## src/rtl/sca_sequencer.sv

```systemverilog
// Host-side sequencer for one sca_unlock measurement: serial pattern load,
// flip_clk burst, scan-chain capture and readback, all timed off sys_clk.
module sca_sequencer #(
   parameter int NUM_INS  = 8,
   parameter int NUM_OUTS = 8,
   parameter int CLK_DIV  = 4,
   parameter int FLIP_W   = 16
) (
   input  logic                 sys_clk,
   input  logic                 sca_reset,
   input  logic                 start,
   input  logic [2*NUM_INS-1:0] cfg_pattern,
   input  logic [FLIP_W-1:0]    cfg_flips,
   output logic                 busy,
   output logic                 done,
   output logic [NUM_OUTS-1:0]  result,
   output logic                 echo_err,
   output logic                 sr_clk,
   output logic                 sr_data,
   input  logic                 sr_echo,
   output logic                 flip_clk,
   output logic                 so_enable,
   output logic                 so_clk,
   input  logic                 so_data
);

   localparam int PW = 2 * NUM_INS;
   localparam int TW = (CLK_DIV > 1) ? $clog2(CLK_DIV) : 1;
   localparam int BW = (PW > 1) ? $clog2(PW) : 1;
   localparam int OW = (NUM_OUTS > 1) ? $clog2(NUM_OUTS) : 1;

   typedef enum logic [3:0] {
      S_IDLE, S_LOAD_HI, S_LOAD_LO, S_FLIP_HI, S_FLIP_LO,
      S_CAP_HI, S_CAP_LO, S_SH_HI, S_SH_LO, S_DONE
   } state_t;

   state_t              r_state;
   state_t              w_nextState;
   logic [TW-1:0]       r_timer;
   logic [BW-1:0]       r_bitCnt;
   logic [OW-1:0]       r_outCnt;
   logic [FLIP_W-1:0]   r_flipCnt;
   logic [PW-1:0]       r_pattern;
   logic [PW-1:0]       r_txShift;
   logic [PW-1:0]       r_echoShift;
   logic [PW-1:0]       r_lastPattern;
   logic [NUM_OUTS-1:0] r_shadow;
   logic [NUM_OUTS-1:0] r_result;
   logic                r_busy;
   logic                r_done;
   logic                r_echoErr;
   logic                r_srClk;
   logic                r_srData;
   logic                r_flipClk;
   logic                r_soEnable;
   logic                r_soClk;
   logic                w_accept;
   logic                w_phaseEnd;
   logic                w_lastBit;
   logic                w_lastOut;
   logic                w_nextTxBit;

   assign w_accept   = (r_state == S_IDLE) && start;
   assign w_phaseEnd = (r_timer == TW'(CLK_DIV - 1));
   assign w_lastBit  = (r_bitCnt == BW'(PW - 1));
   assign w_lastOut  = (r_outCnt == OW'(NUM_OUTS - 1));

   always_comb begin
      w_nextState = r_state;
      w_nextTxBit = r_txShift[PW-1];
      case (r_state)
         S_IDLE:    if (start) w_nextState = S_LOAD_HI;
         S_LOAD_HI: if (w_phaseEnd) w_nextState = S_LOAD_LO;
         S_LOAD_LO: begin
            if (w_phaseEnd) begin
               if (!w_lastBit)            w_nextState = S_LOAD_HI;
               else if (r_flipCnt != '0)  w_nextState = S_FLIP_HI;
               else                       w_nextState = S_CAP_HI;
            end
         end
         S_FLIP_HI: if (w_phaseEnd) w_nextState = S_FLIP_LO;
         S_FLIP_LO: begin
            if (w_phaseEnd)
               w_nextState = (r_flipCnt == FLIP_W'(1)) ? S_CAP_HI : S_FLIP_HI;
         end
         S_CAP_HI:  if (w_phaseEnd) w_nextState = S_CAP_LO;
         S_CAP_LO:  if (w_phaseEnd) w_nextState = S_SH_HI;
         S_SH_HI:   if (w_phaseEnd) w_nextState = S_SH_LO;
         S_SH_LO:   if (w_phaseEnd) w_nextState = w_lastOut ? S_DONE : S_SH_HI;
         S_DONE:    w_nextState = S_IDLE;
         default:   w_nextState = S_IDLE;
      endcase
      // Bit presented on sr_data in the upcoming LOAD pair
      if (w_accept)
         w_nextTxBit = cfg_pattern[PW-1];
      else if ((r_state == S_LOAD_LO) && w_phaseEnd)
         w_nextTxBit = r_txShift[PW-2];
   end

   always_ff @(posedge sys_clk or negedge sca_reset) begin
      if (!sca_reset) begin
         r_state <= S_IDLE;
         r_timer <= '0;
      end else begin
         r_state <= w_nextState;
         if ((w_nextState != r_state) || (r_state == S_IDLE) || (r_state == S_DONE))
            r_timer <= '0;
         else
            r_timer <= r_timer + TW'(1);
      end
   end

   always_ff @(posedge sys_clk or negedge sca_reset) begin
      if (!sca_reset) begin
         r_bitCnt      <= '0;
         r_outCnt      <= '0;
         r_flipCnt     <= '0;
         r_pattern     <= '0;
         r_txShift     <= '0;
         r_echoShift   <= '0;
         r_lastPattern <= '0;
         r_shadow      <= '0;
         r_result      <= '0;
         r_echoErr     <= 1'b0;
      end else begin
         if (w_accept) begin
            r_pattern   <= cfg_pattern;
            r_txShift   <= cfg_pattern;
            r_echoShift <= r_lastPattern;
            r_flipCnt   <= cfg_flips;
            r_bitCnt    <= '0;
            r_outCnt    <= '0;
            r_echoErr   <= 1'b0;
         end
         // Loopback shows the previous run's pattern leaving the receiver
         if ((r_state == S_LOAD_HI) && w_phaseEnd && (sr_echo != r_echoShift[PW-1]))
            r_echoErr <= 1'b1;
         if ((r_state == S_LOAD_LO) && w_phaseEnd) begin
            r_txShift   <= r_txShift << 1;
            r_echoShift <= r_echoShift << 1;
            r_bitCnt    <= r_bitCnt + BW'(1);
         end
         if ((r_state == S_FLIP_LO) && w_phaseEnd)
            r_flipCnt <= r_flipCnt - FLIP_W'(1);
         if ((r_state == S_SH_HI) && w_phaseEnd)
            r_shadow <= (r_shadow << 1) | NUM_OUTS'(so_data);
         if ((r_state == S_SH_LO) && w_phaseEnd)
            r_outCnt <= r_outCnt + OW'(1);
         if (w_nextState == S_DONE) begin
            r_result      <= r_shadow;
            r_lastPattern <= r_pattern;
         end
      end
   end

   // Pins are registered copies of the next-state decode so they never glitch
   always_ff @(posedge sys_clk or negedge sca_reset) begin
      if (!sca_reset) begin
         r_busy     <= 1'b0;
         r_done     <= 1'b0;
         r_srClk    <= 1'b0;
         r_srData   <= 1'b0;
         r_flipClk  <= 1'b0;
         r_soEnable <= 1'b0;
         r_soClk    <= 1'b0;
      end else begin
         r_busy     <= (w_nextState != S_IDLE) && (w_nextState != S_DONE);
         r_done     <= (w_nextState == S_DONE);
         r_srClk    <= (w_nextState == S_LOAD_HI);
         r_srData   <= ((w_nextState == S_LOAD_HI) || (w_nextState == S_LOAD_LO)) ? w_nextTxBit : 1'b0;
         r_flipClk  <= (w_nextState == S_FLIP_HI);
         r_soEnable <= (w_nextState == S_SH_HI) || (w_nextState == S_SH_LO);
         r_soClk    <= (w_nextState == S_CAP_HI) || (w_nextState == S_SH_HI);
      end
   end

   assign busy      = r_busy;
   assign done      = r_done;
   assign result    = r_result;
   assign echo_err  = r_echoErr;
   assign sr_clk    = r_srClk;
   assign sr_data   = r_srData;
   assign flip_clk  = r_flipClk;
   assign so_enable = r_soEnable;
   assign so_clk    = r_soClk;

endmodule

```

## config.mk

```make
export PLATFORM = asap7
export DESIGN_NAME = sca_sequencer
export DESIGN_NICKNAME = d
export VERILOG_FILES = /design/src/rtl/sca_sequencer.sv
export SDC_FILE = /design/constraint.sdc
export NUM_CORES = 1
export LEC_CHECK = 0
export ABC_AREA = 1
export BUFFER_PORTS_ARGS = -buffer_cell BUFx3_ASAP7_75t_R
export CORE_ASPECT_RATIO = 0.75
export CORE_UTILIZATION = 50
export CORNER = BC
export DETAILED_ROUTE_END_ITERATION = 6
export PLACE_DENSITY_LB_ADDON = 0.12
export SKIP_CTS_REPAIR_TIMING = 1
export SLEW_MARGIN = 20
export SYNTH_ARGS = -nofsm -noshare
export SYNTH_HDL_FRONTEND = slang
export SYNTH_SLANG_ARGS = --single-unit
```

## constraint.sdc

```tcl
# times in ps, capacitances in fF
create_clock -name sys_clk -period 302 [get_ports sys_clk]
set_clock_uncertainty 5 [all_clocks]
set_input_delay 45.3 -clock sys_clk [delete_from_list [all_inputs] [get_ports sys_clk]]
set_output_delay 45.3 -clock sys_clk [all_outputs]
set_load 10 [all_outputs]
```

==> impl_metrics.csv, run 1 <==
group,metric,value,unit
synthesis,ys_ff_latch,117,
floorplanning,start_util,50.64,%
place,place_area,107.7,µm²
setup_path,critPathMaxFanout,17,
clock_network,tritoncts,"built",
synthesis,ys_warn_count,1,
timing,rsz0062_at_grt,"no",
floorplanning,die_area,251.6,µm²
clock_network,cts.sinks,117,
layout,insertedDiodeCount,0,
routing,dr.pass1.iters,4,
synthesis,netlist_instances,645,
layout,postLayoutCoreUtil,60.28,%
floorplanning,die_w,17.99,µm
clock_network,cts_buffers,17,
synthesis,synth_comb_area_leader,"simple AND/OR/NAND/NOR gates",
place,pre_cts_slack,21.23,ps
status,status,"complete, no violations",
grt,grtUsageTotal,8.962,%
grt,grt_max_degree,58,
place,port_buffers,52,
setup_path,r2r_start,"r_state[3]",
synthesis,synth_compound_area_share,19.55,%
layout,syn2layout_area_growth,19.03,%
floorplanning,row_count,44,
routing,wl_per_cell,1.856,µm
timing,hold_viol_final,0,
layout,final_cells,943,
synthesis,syn_avg_cell_area,0.1486,µm²
synthesis,synth_seq_area_share,46.28,%
timing,tns,0,ps
timing,drv_slew,0,
setup_path,cp-end-kind,"register",
timing,finalCriticalPeriod,285.3,ps
place,place_congestion,0.5678,
setup_path,critPathCapture,"r_lastPattern[6]",
synthesis,synth.top_cell.area_share,46.28,%
routing,routed_wl,1750,µm
pwr,powerDensity,9452,nW/µm²
routing,drc_errors,0,
setup_path,r2r_setup_slack,17,ps
clock_network,clock-root-buffer,"BUFx4",
timing,setup_violations,0,
synthesis,synthXorXnorAreaFrac,1.674,%
layout,fin_nets,879,
layout,drive_above_1_share,27.13,%
hold_path,hold_path_depth,3,
timing,fmax,3506,MHz
setup_path,rr_worst_depth,12,
routing,drtAntennaViolNets,0,
pwr,ir_drop,4488,µV
synthesis,synthAdderAreaFrac,0,%
hold_path,worstHoldStart,"cfg_flips[8]",
layout,design_area,114.1,µm²
floorplanning,core_region_area,189.2,µm²
setup_path,path_class,"register to register",
grt,grt_first_pass_wirelength,2893,µm
job,maxCapViolations,0,
synthesis,ys.flop_type,"DFFASRHQNx1",
timing,period_share,94.46,%
layout,n_fill_cell,992,
clock_network,clk_latency,62,ps
grt,grt_pass1_vias,5814,
timing,tightestPinTransition,98.97,ps
clock_network,clkTransAtPathRegs,11,ps
setup_path,worstPathArrival,327,ps
timing,slew_headroom,69.07,%
synthesis,async_flop_share,100.0,%
floorplanning,die_h,13.99,µm
synthesis,syn-cell-area,95.83,µm²
hold_path,holdCritPathClass,"primary input to register",
synthesis,yosysTopAreaCell,"DFFASRHQNx1",
place,placedCellCount,894,
floorplanning,top_level_ports,53,
pwr,leakagePower,62.32,nW
setup_path,rr_endpoint,"r_lastPattern[6]",
timing,layout_setup_ws,16.74,ps
clock_network,cts_buffer_depth,2,
grt,globalRoute.totalOverflow,0,
setup_path,worstSetupStartpoint,"r_state[3]",
synthesis,ys_types,35,
routing,vias,6281,
setup_path,start_kind,"register",
synthesis,synthTopCellsByArea,"DFFASRHQNx1 46%, AO21x1 6.8%, NOR3x2 6.1%",
routing,vias_per_cell,6.661,
setup_path,critPathRequiredTime,343,ps
synthesis,yosys.area_share.simple,23.57,%
routing,drt_iter0_markers,190,
clock_network,h-tree-depth,4,
place,dp_hpwl,1256,µm
## power by group
group          internal, mW  leakage [nW]  total [mW]  switching (mW)
Combinational        0.0178          45.4      0.0489          0.0311
Sequential            0.345          12.2       0.345       0.0000135
Clock                 0.419          4.72       0.684           0.265
## per-layer routing
| metal | vias up | GRT usage (%) | wire length [µm] |
|---|---|---|---|
| M5 | 0 | 2.493 | 47 |
| M3 | 339 | 16.40 | 822 |
| M7 | - | 0 | 0 |
| M1 | 2332 | - | - |
| M6 | 0 | 0 | 0 |
| M2 | 3556 | 22.99 | 743 |
| M4 | 54 | 2.307 | 136 |
## cell usage after synthesis, types with 2 or more instances
cell type / instances
OAI21x1: 10
AO221x1: 20
BUFx5: 2
NAND2x1: 36
NOR3x1: 5
AO32x1: 6
AO21x1: 75
DFFASRHQNx1: 117
XNOR2x2: 2
INVx1: 121
OA21x2: 22
BUFx2: 21
INVx2: 5
BUFx12f: 2
NOR2x1: 47
AND3x1: 25
NOR2x2: 25
NAND2x2: 5
NOR3x2: 20
INVx3: 2
OAI22x1: 3
BUFx4f: 2
XOR2x2: 8
AOI21x1: 36
INVx4: 2
AND2x2: 17
## cells in the final DEF, fill, tap and decap left out, types with 22 or more instances in the layout
cell         instances
AND3x1              25
AO21x1              75
AOI21x1             36
BUFx3               66
DFFASRHQNx1        117
INVx1              121
NAND2x1             36
NOR2x1              47
NOR2x2              25
OA21x2              22
TIEHIx1            117
## worst max-delay path: stages (launching register included)
cell and delay, ps:
DFFASRHQNx1 59, NAND2x2 25, INVx3 12, NAND2x1 14, NOR2x2 12, NOR2x2 11, INVx4 15, NOR2x2 12
NAND2x2 13, NAND3x2 20, BUFx6f 34, NOR3x2 17, NOR2x2 8
## per-stage QoR
step / hold slack, ps / power [mW]
finish: 2.324 / 1.078
global route: 0.06848 / 1.109
CTS: -19.05 / 1.080
detailed placement: 34.93 / 0.3968
global placement: 35.06 / 0.3965
floorplan: 23.40 / 0.3687
## layout make-up
| class | count | area (µm²) | share of cell area [%] |
|---|---|---|---|
| tie cells | 117 | 5.118 | 4.486 |
| inverters | 130 | 5.905 | 5.176 |
| flip-flops and latches | 117 | 44.35 | 38.88 |
| multi-input cells | 369 | 42.92 | 37.63 |
| clock inverters | 9 | 0.7873 | 0.6902 |
| well taps | 88 | 2.566 | 2.249 |
| clock buffers | 23 | 4.389 | 3.847 |
| repair buffers | 90 | 8.034 | 7.042 |
## registers in the layout, indices dropped and copies added (netlist names), 2 cells and up
name and flops:
r_timer 2, r_state 4, r_outCnt 3, r_echoShift 16, r_lastPattern 16, r_pattern 16
r_flipCnt 16, r_shadow 8, result 8, r_bitCnt 4, r_txShift 16
## how the worst min path moves through the flow
stage              endpoint  slack (ps)
3_3_place_gp   r_flipCnt[6]          35
6_report       r_flipCnt[8]           2
3_5_place_dp   r_flipCnt[6]          35
5_1_grt        r_pattern[6]        0.07
4_1_cts        r_flipCnt[9]         -19
2_1_floorplan          busy          23
## kinds of logic (layout without fill, tap and decap cells)
logic type,Yosys count,in the layout
AO/OA/AOI/OAI,175,175
XOR/XNOR,10,10
buffers and inverters,158,252
flip-flops,117,117
other,1,117
AND/OR/NAND/NOR,184,184
Note: power is estimated with default switching activity, not from simulation.
==> run 2: changes to the inputs <==
Settings changed: CAP_MARGIN set to 20, CORE_UTILIZATION 50 to 46.
==> impl_metrics.csv, run 2 (synthesis results as in run 1) <==
group,metric,value,unit
hold_path,hold_path_depth,3,
floorplanning,row_count,46,
routing,drc_errors,0,
layout,n_fill_cell,1096,
grt,grt_first_pass_wirelength,2918,µm
setup_path,cp-end-kind,"register",
routing,drt_iter0_markers,135,
layout,drive_above_1_share,27.22,%
timing,setup_violations,0,
setup_path,critPathBufInv,2,
hold_path,worstHoldStart,"cfg_pattern[2]",
setup_path,path_class,"register to register",
timing,drv_slew,0,
routing,route.m4.wl,161,µm
setup_path,critPathMaxFanout,10,
setup_path,rr_worst_depth,11,
setup_path,crit_top_cell,"NOR2x1",
clock_network,cts.sinks,117,
place,place_congestion,0.5455,
floorplanning,top_level_ports,53,
floorplanning,die_w,18.67,µm
layout,final_cell_mix,"121 x INVx1, 117 x DFFASRHQNx1, 117 x TIEHIx1",
timing,slew_headroom,66.95,%
timing,tightestPinTransition,105.8,ps
timing,fmax,3423,MHz
grt,grt_max_degree,114,
grt,globalRoute.totalOverflow,0,
setup_path,rr_endpoint,"result[0]",
routing,wl_per_cell,1.916,µm
layout,insertedDiodeCount,0,
setup_path,r2r_start,"r_state[0]",
clock_network,tritoncts,"built",
hold_path,holdCritPathClass,"primary input to register",
layout,fin_nets,882,
layout,final_cells,948,
routing,drtAntennaViolNets,0,
hold_path,whs_endpoint,"r_pattern[2]",
setup_path,worstSetupPathDepth,11,
routing,vias,6332,
pwr,powerDensity,9632,nW/µm²
place,port_buffers,52,
routing,wl_m2,770,µm
clock_network,h-tree-depth,4,
clock_network,clkTransAtPathRegs,11,ps
routing,route.top_layer_used,"M5",
setup_path,critPathSlowestCell,"DFFASRHQNx1",
timing,layout_setup_ws,9.894,ps
timing,hold_viol_final,0,
routing,m3_length,835,µm
timing,rsz0062_at_grt,"yes",
clock_network,clock-root-buffer,"BUFx4",
clock_network,cts_buffers,17,
setup_path,max_stage_delay,60,ps
setup_path,critPathRequiredTime,343,ps
pwr,ir_drop,6486,µV
clock_network,clk_latency,62,ps
routing,routed_wl,1816,µm
setup_path,start_kind,"register",
grt,grt_pass1_vias,5869,
routing,vias_per_cell,6.679,
timing,period_share,96.72,%
place,placedCellCount,896,
pwr,leakagePower,62.43,nW
status,status,"complete, no violations",
clock_network,cts_buffer_depth,2,
layout,layout_commonest_cell,"INVx1",
place,dp_hpwl,1272,µm
floorplanning,core_region_area,206.6,µm²
floorplanning,start_util,46.39,%
floorplanning,die_area,270.7,µm²
setup_path,worstSetupStartpoint,"r_state[0]",
job,maxCapViolations,0,
layout,syn2layout_area_growth,19.57,%
routing,dr.pass1.iters,4,
setup_path,worstPathArrival,333,ps
place,pre_cts_slack,14.44,ps
setup_path,crit_family,"simple AND/OR/NAND/NOR gates",
setup_path,r2r_setup_slack,10,ps
setup_path,crit_chain,"NAND2x2 > NOR2x1 > NAND2x2 > INVx2 > NAND2x1 > AOI21x1 > NOR2x1 > NAND3x2 > BUFx3 > NOR3x1 > NOR2x1",
grt,grtUsageTotal,8.526,%
timing,finalCriticalPeriod,292.1,ps
layout,regArea,44.35,µm²
floorplanning,die_h,14.50,µm
layout,multi_input_area,42.92,µm²
## run 2: cell types whose count changed in the layout (fill, tap and decap cells not counted), sizes merged
cell,change
BUF,+5
INV,-4
## run 2: metrics by stage
step / total power, mW / utilization [%] / setup TNS [ps] / hold WS (ps) / instance area (µm²)
finish: 1.104 / 55.47 / 0 / 3.013 / 114.6
global route: 1.136 / 55.47 / -0.7063 / 0.03204 / 114.6
CTS: 1.103 / 54.56 / 0 / -31.18 / 112.7
detailed placement: 0.3961 / 52.00 / 0 / 35.59 / 107.4
global placement: 0.3961 / 52.00 / 0 / 34.68 / 107.4
floorplan: 0.3687 / - / 0 / 23.40 / 100.9
## run 2: how the worst max path moves through the flow
| stage | to | slack [ps] |
|---|---|---|
| 3_3_place_gp | r_lastPattern[7] | 19 |
| 4_1_cts | r_lastPattern[6] | 10 |
| 6_report | result[0] | 10 |
| 2_1_floorplan | r_lastPattern[0] | 26 |
| 5_1_grt | r_lastPattern[10] | -0.7 |
| 3_5_place_dp | r_lastPattern[5] | 14 |
## run 2: final cells by class
class	instances	share of cell area (%)
clock buffers	25	4.237
clock inverters	5	0.3690
inverters	130	5.153
multi-input cells	369	37.46
flip-flops and latches	117	38.71
well taps	92	2.341
tie cells	117	4.466
repair buffers	93	7.266
## run 2: metal layers
metal	track usage, %	vias to the layer above
M6	0	0
M5	2.540	0
M3	15.40	365
M4	2.422	56
M2	21.79	3576
M1	-	2335
M7	0	-
## run 2: power breakdown
| part | total, mW | internal [mW] | switching (mW) |
|---|---|---|---|
| Combinational | 0.0512 | 0.0196 | 0.0315 |
| Sequential | 0.345 | 0.345 | 0.0000139 |
| Clock | 0.707 | 0.455 | 0.252 |
| Total | 1.10 | 0.820 | 0.284 |
## run 2: worst reg2reg max path, stage by stage, from the launching register on
cell,delay [ps]
DFFASRHQNx1,60
NAND2x2,21
NOR2x1,24
NAND2x2,15
INVx2,12
NAND2x1,12
AOI21x1,12
NOR2x1,21
NAND3x2,29
BUFx3,34
NOR3x1,23
NOR2x1,10
